==> src/rtl/alu_pkg.sv <==
// Shared opcode map, FSM state encoding and default opcode width for the
// EX-stage ALU with iterative multiply/divide.
package alu_pkg;

  localparam int OP_W_DEF = 4;

  localparam int unsigned OP_ADDU = 0;
  localparam int unsigned OP_ADDS = 1;
  localparam int unsigned OP_AND  = 2;
  localparam int unsigned OP_OR   = 3;
  localparam int unsigned OP_SLTU = 4;
  localparam int unsigned OP_SUB  = 5;
  localparam int unsigned OP_SLTS = 6;
  localparam int unsigned OP_MUL  = 7;
  localparam int unsigned OP_DIVU = 8;

  typedef enum logic [1:0] {
    ST_IDLE  = 2'd0,
    ST_EXEC1 = 2'd1,
    ST_ITER  = 2'd2,
    ST_DONE  = 2'd3
  } state_e;

endpackage

==> src/rtl/mdu_iter.sv <==
// Iterative unsigned datapath: shift-add multiply or restoring divide,
// one bit per step. acc holds {high/remainder, low/quotient}.
module mdu_iter #(
  parameter int WIDTH = 16
) (
  input  logic             clk,
  input  logic             rst,
  input  logic             start,
  input  logic             step,
  input  logic             is_div,
  input  logic [WIDTH-1:0] a,
  input  logic [WIDTH-1:0] b,
  output logic             last,
  output logic [WIDTH-1:0] res_lo,
  output logic [WIDTH-1:0] res_hi
);

  localparam int CW = $clog2(WIDTH);

  logic [2*WIDTH-1:0] acc_q, acc_d;
  logic [WIDTH-1:0]   opnd_q, opnd_d;
  logic               div_q, div_d;
  logic [CW-1:0]      cnt_q, cnt_d;
  logic [WIDTH:0]     mul_sum, div_shift, div_diff;

  always_comb begin
    mul_sum   = {1'b0, acc_q[2*WIDTH-1:WIDTH]} + (acc_q[0] ? {1'b0, opnd_q} : '0);
    div_shift = {acc_q[2*WIDTH-1:WIDTH], acc_q[WIDTH-1]};
    // Remainder stays below the divisor, so bit WIDTH is a pure borrow flag.
    div_diff  = div_shift - {1'b0, opnd_q};
    acc_d  = acc_q;
    opnd_d = opnd_q;
    div_d  = div_q;
    cnt_d  = cnt_q;
    if (start) begin
      acc_d  = {{WIDTH{1'b0}}, a};
      opnd_d = b;
      div_d  = is_div;
      cnt_d  = '0;
    end else if (step) begin
      cnt_d = cnt_q + CW'(1);
      if (!div_q) begin
        acc_d = {mul_sum, acc_q[WIDTH-1:1]};
      end else if (!div_diff[WIDTH]) begin
        acc_d = {div_diff[WIDTH-1:0], acc_q[WIDTH-2:0], 1'b1};
      end else begin
        acc_d = {div_shift[WIDTH-1:0], acc_q[WIDTH-2:0], 1'b0};
      end
    end
  end

  always_ff @(posedge clk) begin
    if (rst) begin
      acc_q  <= '0;
      opnd_q <= '0;
      div_q  <= 1'b0;
      cnt_q  <= '0;
    end else begin
      acc_q  <= acc_d;
      opnd_q <= opnd_d;
      div_q  <= div_d;
      cnt_q  <= cnt_d;
    end
  end

  assign last   = (cnt_q == CW'(WIDTH - 1));
  assign res_lo = acc_q[WIDTH-1:0];
  assign res_hi = acc_q[2*WIDTH-1:WIDTH];

endmodule

==> src/rtl/alu_mdu.sv <==
// EX-stage ALU with valid/ready handshake, single-cycle ops and an
// iterative MUL/DIVU unit; every result and flag output is a register.
//
//   state    | meaning
//   ST_IDLE  | waiting for an operation
//   ST_EXEC1 | single-cycle op (or DIVU by zero) loads result next edge
//   ST_ITER  | mdu_iter stepping, one bit per cycle
//   ST_DONE  | iteration finished, result loads next edge
module alu_mdu
  import alu_pkg::*;
#(
  parameter int WIDTH = 16,
  parameter int OP_W  = OP_W_DEF
) (
  input  logic             clk,
  input  logic             rst,
  input  logic             in_valid,
  output logic             in_ready,
  input  logic [OP_W-1:0]  op,
  input  logic [WIDTH-1:0] x,
  input  logic [WIDTH-1:0] y,
  output logic             out_valid,
  input  logic             out_ready,
  output logic [WIDTH-1:0] result,
  output logic [WIDTH-1:0] result_hi,
  output logic             zero,
  output logic             lt,
  output logic             eq,
  output logic             gt,
  output logic             ovf,
  output logic             dz
);

  state_e            state_q, state_d;
  logic [WIDTH-1:0]  x_q, x_d, y_q, y_d;
  logic [OP_W-1:0]   op_q, op_d;
  logic              out_valid_q, out_valid_d;
  logic [WIDTH-1:0]  result_q, result_d, result_hi_q, result_hi_d;
  logic              zero_q, zero_d, lt_q, lt_d, eq_q, eq_d, gt_q, gt_d;
  logic              ovf_q, ovf_d, dz_q, dz_d;

  logic              accept, iter_start, load;
  logic              mdu_last;
  logic [WIDTH-1:0]  mdu_lo, mdu_hi;
  logic [WIDTH-1:0]  sum, diff, res_n, hi_n;
  logic              ovf_n, dz_n, legal_n;

  assign in_ready   = (state_q == ST_IDLE) && (!out_valid_q || out_ready);
  assign accept     = in_valid && in_ready;
  assign iter_start = accept && ((op == OP_W'(OP_MUL)) ||
                                 ((op == OP_W'(OP_DIVU)) && (y != '0)));

  mdu_iter #(.WIDTH(WIDTH)) u_mdu (
    .clk    (clk),
    .rst    (rst),
    .start  (iter_start),
    .step   (state_q == ST_ITER),
    .is_div (op == OP_W'(OP_DIVU)),
    .a      (x),
    .b      (y),
    .last   (mdu_last),
    .res_lo (mdu_lo),
    .res_hi (mdu_hi)
  );

  always_comb begin
    sum     = x_q + y_q;
    diff    = x_q - y_q;
    res_n   = '0;
    hi_n    = '0;
    ovf_n   = 1'b0;
    dz_n    = 1'b0;
    legal_n = 1'b1;
    case (op_q)
      OP_W'(OP_ADDU): res_n = sum;
      OP_W'(OP_ADDS): begin
        res_n = sum;
        ovf_n = (x_q[WIDTH-1] == y_q[WIDTH-1]) && (sum[WIDTH-1] != x_q[WIDTH-1]);
      end
      OP_W'(OP_AND):  res_n = x_q & y_q;
      OP_W'(OP_OR):   res_n = x_q | y_q;
      OP_W'(OP_SLTU): res_n = {{(WIDTH-1){1'b0}}, x_q < y_q};
      OP_W'(OP_SUB): begin
        res_n = diff;
        ovf_n = (x_q[WIDTH-1] != y_q[WIDTH-1]) && (diff[WIDTH-1] != x_q[WIDTH-1]);
      end
      OP_W'(OP_SLTS): res_n = {{(WIDTH-1){1'b0}}, $signed(x_q) < $signed(y_q)};
      OP_W'(OP_MUL): begin
        res_n = mdu_lo;
        hi_n  = mdu_hi;
      end
      OP_W'(OP_DIVU): begin
        if (y_q == '0) begin
          res_n = '1;
          hi_n  = x_q;
          dz_n  = 1'b1;
        end else begin
          res_n = mdu_lo;
          hi_n  = mdu_hi;
        end
      end
      default: legal_n = 1'b0;
    endcase
  end

  always_comb begin
    state_d     = state_q;
    x_d         = x_q;
    y_d         = y_q;
    op_d        = op_q;
    out_valid_d = out_valid_q;
    result_d    = result_q;
    result_hi_d = result_hi_q;
    zero_d      = zero_q;
    lt_d        = lt_q;
    eq_d        = eq_q;
    gt_d        = gt_q;
    ovf_d       = ovf_q;
    dz_d        = dz_q;
    load        = 1'b0;
    if (out_valid_q && out_ready) out_valid_d = 1'b0;
    case (state_q)
      ST_IDLE: begin
        if (accept) begin
          x_d     = x;
          y_d     = y;
          op_d    = op;
          state_d = iter_start ? ST_ITER : ST_EXEC1;
        end
      end
      ST_ITER:  if (mdu_last) state_d = ST_DONE;
      ST_EXEC1, ST_DONE: begin
        load    = 1'b1;
        state_d = ST_IDLE;
      end
      default:  state_d = ST_IDLE;
    endcase
    // Unassigned opcodes report a zero result with every flag cleared.
    if (load) begin
      out_valid_d = 1'b1;
      result_d    = res_n;
      result_hi_d = hi_n;
      zero_d      = legal_n && (res_n == '0);
      lt_d        = legal_n && (x_q < y_q);
      eq_d        = legal_n && (x_q == y_q);
      gt_d        = legal_n && (x_q > y_q);
      ovf_d       = ovf_n;
      dz_d        = dz_n;
    end
  end

  always_ff @(posedge clk) begin
    if (rst) begin
      state_q     <= ST_IDLE;
      x_q         <= '0;
      y_q         <= '0;
      op_q        <= '0;
      out_valid_q <= 1'b0;
      result_q    <= '0;
      result_hi_q <= '0;
      zero_q      <= 1'b0;
      lt_q        <= 1'b0;
      eq_q        <= 1'b0;
      gt_q        <= 1'b0;
      ovf_q       <= 1'b0;
      dz_q        <= 1'b0;
    end else begin
      state_q     <= state_d;
      x_q         <= x_d;
      y_q         <= y_d;
      op_q        <= op_d;
      out_valid_q <= out_valid_d;
      result_q    <= result_d;
      result_hi_q <= result_hi_d;
      zero_q      <= zero_d;
      lt_q        <= lt_d;
      eq_q        <= eq_d;
      gt_q        <= gt_d;
      ovf_q       <= ovf_d;
      dz_q        <= dz_d;
    end
  end

  assign out_valid = out_valid_q;
  assign result    = result_q;
  assign result_hi = result_hi_q;
  assign zero      = zero_q;
  assign lt        = lt_q;
  assign eq        = eq_q;
  assign gt        = gt_q;
  assign ovf       = ovf_q;
  assign dz        = dz_q;

endmodule

==> config.mk <==
export PLATFORM = asap7
export DESIGN_NAME = alu_mdu
export DESIGN_NICKNAME = d
export VERILOG_FILES = /design/src/rtl/alu_pkg.sv /design/src/rtl/mdu_iter.sv /design/src/rtl/alu_mdu.sv
export SDC_FILE = /design/constraint.sdc
export NUM_CORES = 1
export LEC_CHECK = 0
export BUFFER_PORTS_ARGS = -buffer_cell BUFx4_ASAP7_75t_R
export CAP_MARGIN = 20
export CORE_MARGIN = 1
export CORE_UTILIZATION = 45
export CORNER = WC
export CTS_CLUSTER_SIZE = 40
export DETAILED_ROUTE_END_ITERATION = 8
export PLACE_DENSITY_LB_ADDON = 0.08
export SYNTH_ARGS = -nofsm -noshare
export SYNTH_HDL_FRONTEND = slang
export SYNTH_SLANG_ARGS = --single-unit
==> constraint.sdc <==
# times in ps, capacitances in fF
create_clock -name clk -period 910 [get_ports clk]
set_clock_uncertainty 10 [all_clocks]
set_input_delay 182 -clock clk [delete_from_list [all_inputs] [get_ports clk]]
set_output_delay 182 -clock clk [all_outputs]
set_load 1 [all_outputs]
==> results.md, run 1 <==
* Worst setup SP type: flip-flop
* M3 wire length at approximately 2000 um
* TritonRoute pass-1 iters at 4
* Status: completed
* Placement row count at 70
* Layout Utilization at a little under half
* Most frequent cells in the layout: DFFHQNx1 (128), AO21x1 (121), INVx1 (121)
* Flop pwr share at 33.6%
* Reg area at 37.9 sq um
* Min Tclk post-route at 825 ps
* Total Wirelength at approximately 4400 um
* Pint at 317 uW
* Synthesized area per cell at between 0.1 and 0.15 sq um
* Ports at 80
* Gp weighted congestion at slightly above 0.6
* # H-tree levels at 4
* Largest stage delay on the critical path at 107 ps
* Clock power share at 32.7%
* Area added between synthesis and finish at 3.95%
* Worst Hold Class: flip-flop to flip-flop
* Vias in the first global route at between 10k and 15k
* Die X at ~21 um
* Antenna cells at 0
* First-pass GRT wire length at 6470 um
* Pwr dens at 2770 mW/mm^2
* Final setup fails at 0
* Worst hold slack at 79.5 ps
* Crit-path slowest cell: DFFHQNx1
* Core area at about 360 sq um
* Detail Placement HPWL at approximately 3200 um
* Fin. max-slew vios at 0
* # nets final at 1,394
* Family with the most delay on the worst path: simple AND/OR/NAND/NOR gates
* Crit path cell chain: INVx1, AND2x2, FAx1, AO21x1, AO211x2, AND3x4, NOR3x1, OA31x2, OR5x1, BUFx2, OR3x1, XNOR2x1, AO21x1, OA211x2
* Effective utilization at floorplan at 45.8%
* Setup ws final at 84.8 ps
* Post-place instance area at 166 sq um
* Asr flop ratio synth at 0%
* M2 wire length at 1920 um
* Crit. End Element: flip-flop
* Final setup TNS at 0 ps
* Root Buffer: BUFx4
* Register clock-pin slew on the reported worst setup and hold paths at 26 ps
* Post-CTS Setup Inserts at 0
* Top FF cell, synth: DFFHQNx1
* Initial DRC Count at 295
* WL M4 at 399 um
* # port buffers at 79
* Switching share of total power at 33.0%
* Cells after synthesis at 1,410
* GRT overflow at 0
* NetSw at ~160 uW
* Combinational fraction of design power at 33.8%
* Crit-path max FO at 13
* Synthesized area at 165 sq um
* DR WL/cell at 2.91 um
* #FFs+latches synth at 130
* Syn_nets at between 1k and 1.5k
* DP Cell Count at 1,472
* Peak Freq at 1210 MHz
* Worst path required time at 1018 ps
* CTS Sinks at 130
* Final Hold Vio Count at 0
* Final antenna-violating net count at 0
* Fill cells at 1,945
* Worst Tran Pin Value at between 200 and 300 ps
* Fraction of layout cells with a size suffix above 1 at between 40% and 50%
* Worst-skew pair later-pin latency at 129 ps
* Die Y at between 20 and 25 um
* Tcrit/Tclk final at 90.7%
* Final non-filler cell total at 1,504
* DR vias/cell at 8.41
* Finished Cell Area at approximately 170 sq um
* CTS tree: built
* Total number of yosys warnings at 1
* Crit-path most repeated cell: AO21x1
* Synth cell types at 44
* RSZ-0062 raised after global routing: false
* Multi-input gate area at 108 sq um
* Post-CTS sizing at 0
* WS Path Type: flip-flop to flip-flop
* DRC at 0
* Largest net degree at the start of global routing at 50
* Total Power at between 400 and 500 uW
* CP Buf/Inv Count at 2
* Slew HR at around a fifth
* Data arrival time of the worst path at 934 ps
* Leakage Power at 2280 nW
* Global Route Usage Sum at 11.5%
* Die area at 448 sq um
* Total CTS buffers at 17
* CTS Hold Buffers Added at 0
* Max Root-Sink Buffers at 2
* Sequential fraction of the synthesis area at 22.9%
* Maximum VDD drop at 1.19 mV
* Setup slack at placement at 94.7 ps
* Max-Cap Viols at 0
* Commonest non-fill, non-tap cell in the layout: DFFHQNx1
* Total vias in the final route at 12.7k
[cells in the mapped netlist, types with 2 or more instances]
library cell | number | share of area [%]
OA221x2 | 5 | 0.70
OAI21x1 | 19 | 1.3
AO21x1 | 121 | 6.4
OA211x2 | 117 | 8.2
AOI221x1 | 8 | 0.99
AO211x2 | 2 | 0.28
BUFx3 | 10 | 0.53
AO32x1 | 10 | 0.70
MAJx2 | 31 | 2.5
AOI22x1 | 3 | 0.26
FAx1 | 3 | 0.37
OR4x1 | 18 | 1.1
AND3x1 | 43 | 2.3
INVx1 | 124 | 3.3
AOI21x1 | 26 | 1.8
BUFx4f | 5 | 0.35
AND4x1 | 18 | 1.1
OA31x2 | 5 | 0.66
OA22x2 | 31 | 2.7
OA21x2 | 69 | 4.3
INVx2 | 4 | 0.14
BUFx2 | 168 | 7.4
DFFHQNx1 | 130 | 23
OR5x1 | 7 | 0.49
AO22x1 | 14 | 1.1
AND2x2 | 55 | 2.9
AO221x1 | 13 | 1.1
OR2x2 | 40 | 2.1
XNOR2x2 | 70 | 6.8
XNOR2x1 | 4 | 0.42
NOR2x1 | 44 | 2.3
AND5x1 | 8 | 0.56
NAND2x1 | 96 | 5.1
OR3x1 | 47 | 2.5
BUFx6f | 2 | 0.18
XOR2x2 | 18 | 1.7
AOI211x1 | 10 | 1.1
NOR3x1 | 6 | 0.58
[power by group through the flow]
stage	clock, mW	sequential [mW]	combinational [mW]
6_report	0.156	0.160	0.161
5_1_grt	0.162	0.160	0.168
4_1_cts	0.157	0.160	0.160
3_5_place_dp	0	0.164	0.159
3_3_place_gp	0	0.164	0.159
2_1_floorplan	0	0.155	0.150
[cell families (layout without fill, tap and decap cells)]
group / Yosys count / after routing / synth area share (%)
XOR/XNOR: 92 / 92 / 8.95
flip-flops: 130 / 130 / 22.9
AND/OR/NAND/NOR: 384 / 384 / 21.2
buffers and inverters: 314 / 268 / 12.0
adder cells (fa/ha/maj): 34 / 34 / 2.83
AO/OA/AOI/OAI: 456 / 456 / 32.1
[metal layers]
| layer | global-route usage [%] | share of wire [%] | vias up |
|---|---|---|---|
| M1 | - | - | 4758 |
| M4 | 3.08 | 9.1 | 52 |
| M7 | 0 | 0 | - |
| M6 | 0 | 0 | 0 |
| M5 | 1.68 | 1.1 | 0 |
| M3 | 21.6 | 46 | 749 |
| M2 | 29.8 | 44 | 7096 |
[area by class of cell]
cell class | count | share of cell area, %
clock buffers | 20 | 2.58
clock inverters | 12 | 1.14
inverters | 128 | 3.33
multi-input cells | 966 | 62.6
flip-flops and latches | 130 | 22.1
well taps | 140 | 2.37
repair buffers | 108 | 5.93
[state kept, by name (all words and copies together), names as in the netlist, 2 cells and up]
register,flops
u_mdu.cnt_q,4
result,16
result_hi,16
x_q,16
u_mdu.acc_q,32
state_q,2
y_q,16
u_mdu.opnd_q,16
op_q,4
[worst paths after layout]
kind                     endpoint             from  cells after the start  slack, ps
setup / recovery  u_mdu.acc_q[25]  u_mdu.opnd_q[0]                     14         85
hold / removal          result[4]        result[4]                      1         79
setup reg to reg  u_mdu.acc_q[25]  u_mdu.opnd_q[0]                     14         85
hold reg to reg         result[4]        result[4]                      1         79
(Power assumes the default switching activity.)
==> run 2, diff against run 1 <==
==> constraint.sdc (replaced) <==
# times in ps, capacitances in fF
create_clock -name clk -period 800 [get_ports clk]
set_clock_uncertainty 10 [all_clocks]
set_input_delay 160 -clock clk [delete_from_list [all_inputs] [get_ports clk]]
set_output_delay 160 -clock clk [all_outputs]
set_load 1 [all_outputs]
==> results.md, run 2 (same netlist as run 1, synthesis figures left out) <==
* Final setup TNS at 0 ps (unchanged)
* Combinational fraction of design power at 35.0% (was 33.8%)
* CTS Sinks at 130 (unchanged)
* Fill cells at 1,962 (was 1,945)
* Antenna cells at 0 (unchanged)
* Worst Tran Pin Value at 211 ps (was 260 ps)
* Largest net degree at the start of global routing at 39 (was 50)
* # H-tree levels at 4 (unchanged)
* Worst-skew pair later-pin latency at 130 ps (was 129 ps)
* Largest register by flop count: u_mdu.acc_q (unchanged)
* Crit-path most repeated cell: AND5x1 (was AO21x1)
* Peak Freq at 1290 MHz (was 1210 MHz)
* # port buffers at 79 (unchanged)
* CP Buf/Inv Count at 1 (was 2)
* GRT overflow at 0 (unchanged)
* Final Hold Vio Count at 0 (unchanged)
* Worst path required time at 896 ps (was 1018 ps)
* Root Buffer: BUFx4 (unchanged)
* Post-place instance area at 168 sq um (was 166 sq um)
* Maximum VDD drop at 1.25 mV (was 1.19 mV)
* RSZ-0062 raised after global routing: false (unchanged)
* Clock power share at 32.2% (was 32.7%)
* NetSw at 180 uW (was 157 uW)
* Fin. max-slew vios at 0 (unchanged)
* Most frequent cells in the layout: DFFHQNx1 (128), AO21x1 (121), INVx1 (121) (unchanged)
* Core area at 361 sq um (unchanged)
* Die area at 448 sq um (unchanged)
* Effective utilization at floorplan at 45.8% (unchanged)
* Leakage Power at 2330 nW (was 2280 nW)
* Crit-path max FO at 4 (was 13)
* DR WL/cell at 2.87 um (was 2.91 um)
* WS Path Type: flip-flop to flip-flop (unchanged)
* Total vias in the final route at 13.2k (was 12.7k)
* Crit. End Element: flip-flop (unchanged)
* Vias in the first global route at 11.3k (was 11.0k)
* Register clock-pin slew on the reported worst setup and hold paths at 26 ps (about the same)
* Min Tclk post-route at 774 ps (was 825 ps)
* Crit-path slowest cell: DFFHQNx1 (unchanged)
* Post-CTS sizing at 0 (unchanged)
* Commonest non-fill, non-tap cell in the layout: DFFHQNx1 (unchanged)
* Pwr dens at 3100 mW/mm^2 (was 2770 mW/mm^2)
* Reg2reg setup slack at 26 ps (was 85 ps)
* Ports at 80 (unchanged)
* Total Wirelength at 4430 um (was 4370 um)
* Gp weighted congestion at 0.618 (was 0.604)
* Die Y at 21.2 um (unchanged)
* Post-CTS Setup Inserts at 0 (unchanged)
* Area added between synthesis and finish at 5.81% (was 3.95%)
* First-pass GRT wire length at 6550 um (was 6470 um)
* Critical Path Start: y_q[0] (was u_mdu.opnd_q[0])
* Max Root-Sink Buffers at 2 (unchanged)
* Die X at 21.2 um (unchanged)
* DRC at 0 (unchanged)
* Fraction of layout cells with a size suffix above 1 at 45.2% (was 43.7%)
* Placement row count at 70 (unchanged)
* Worst setup path endpoint: zero (was u_mdu.acc_q[25])
* Worst Hold Class: flip-flop to flip-flop (unchanged)
* Layout Utilization at 48.5% (was 47.6%)
* Initial DRC Count at 308 (was 295)
* Final setup fails at 0 (unchanged)
* Global Route Usage Sum at 11.7% (was 11.5%)
* Crit path cell chain: OR2x2, INVx1, FAx1, MAJx2, OA221x2, OR5x1, AND4x1, OR3x1, AND2x2, XNOR2x2, AOI221x1, AND5x1, AND5x1, OA21x2 (was INVx1, AND2x2, FAx1, AO21x1, AO211x2, AND3x4, NOR3x1, OA31x2, OR5x1, BUFx2, OR3x1, XNOR2x1, AO21x1, OA211x2)
* Max-Cap Viols at 0 (unchanged)
* Tcrit/Tclk final at 96.7% (was 90.7%)
* Total CTS buffers at 17 (unchanged)
* Detail Placement HPWL at 3330 um (was 3240 um)
* Reg2Reg Depth at 14 (unchanged)
* Pint at 360 uW (was 317 uW)
* CTS tree: built (unchanged)
* Final antenna-violating net count at 0 (unchanged)
* # nets final at 1,431 (was 1,394)
* TritonRoute pass-1 iters at 4 (unchanged)
* CP Depth at 14 (unchanged)
* RR Endpoint: zero (was u_mdu.acc_q[25])
* Switching share of total power at 33.2% (was 33.0%)
* Finished Cell Area at 175 sq um (was 172 sq um)
* DR vias/cell at 8.57 (was 8.41)
* Largest stage delay on the critical path at 82 ps (was 107 ps)
* Flop pwr share at 32.8% (was 33.6%)
* Data arrival time of the worst path at 870 ps (was 934 ps)
* Family with the most delay on the worst path: simple AND/OR/NAND/NOR gates (unchanged)
* Status: completed (unchanged)
* Slew HR at 34.2% (was 18.7%)
* CTS Hold Buffers Added at 0 (unchanged)
* Worst setup SP type: flip-flop (unchanged)
* Max FFs per register at 32 (unchanged)
* Reg-to-reg startpoint: y_q[0] (was u_mdu.opnd_q[0])
-- run 2: final cells by class --
| cell class | count | area (sq um) | area share, % |
|---|---|---|---|
| Clock inverter | 12 | 2.35 | 1.34 |
| Multi-Input combinational cell | 966 | 108 | 61.5 |
| Clock buffer | 20 | 4.36 | 2.49 |
| Inverter | 128 | 5.73 | 3.27 |
| Sequential cell | 130 | 37.9 | 21.7 |
| Tap cell | 140 | 4.08 | 2.33 |
| Timing Repair Buffer | 145 | 13.0 | 7.42 |
-- run 2: power groups by stage --
stage	combinational (mW)	sequential, mW	clock (mW)
4_1_cts	0.189	0.178	0.176
3_3_place_gp	0.188	0.183	0
2_1_floorplan	0.170	0.176	0
5_1_grt	0.198	0.179	0.181
3_5_place_dp	0.188	0.183	0
6_report	0.190	0.178	0.175
-- run 2: metrics by stage --
step	std cells	setup slack (ps)	hold slack [ps]	power, mW
floorplan	1410	32.4	74.4	0.347
global placement	1508	36.4	80.2	0.371
detailed placement	1508	28.3	78.2	0.371
CTS	1540	27.2	76.8	0.543
global route	1541	1.14	73.3	0.558
finish	1541	26.5	79.6	0.542
-- run 2: worst min-delay path by stage --
stage                    from   endpoint  slack (ps)  depth (start not counted)
finish              result[1]  result[1]          80                          1
CTS                 out_ready  out_valid          77                          3
detailed placement  result[1]  result[1]          78                          1
floorplan           result[4]  result[4]          74                          1
global route             x[8]     x_q[8]          73                          2
global placement    result[1]  result[1]          80                          1
-- run 2: metal layers --
metal	wire length, um	part of all wire, %	track usage [%]	vias up
M7	1	0.023	0.0498	-
M6	0	0	0.0139	2
M5	85	1.9	2.13	2
M4	436	9.8	3.10	71
M3	1980	45	21.5	835
M2	1920	43	30.3	7461
M1	-	-	-	4833
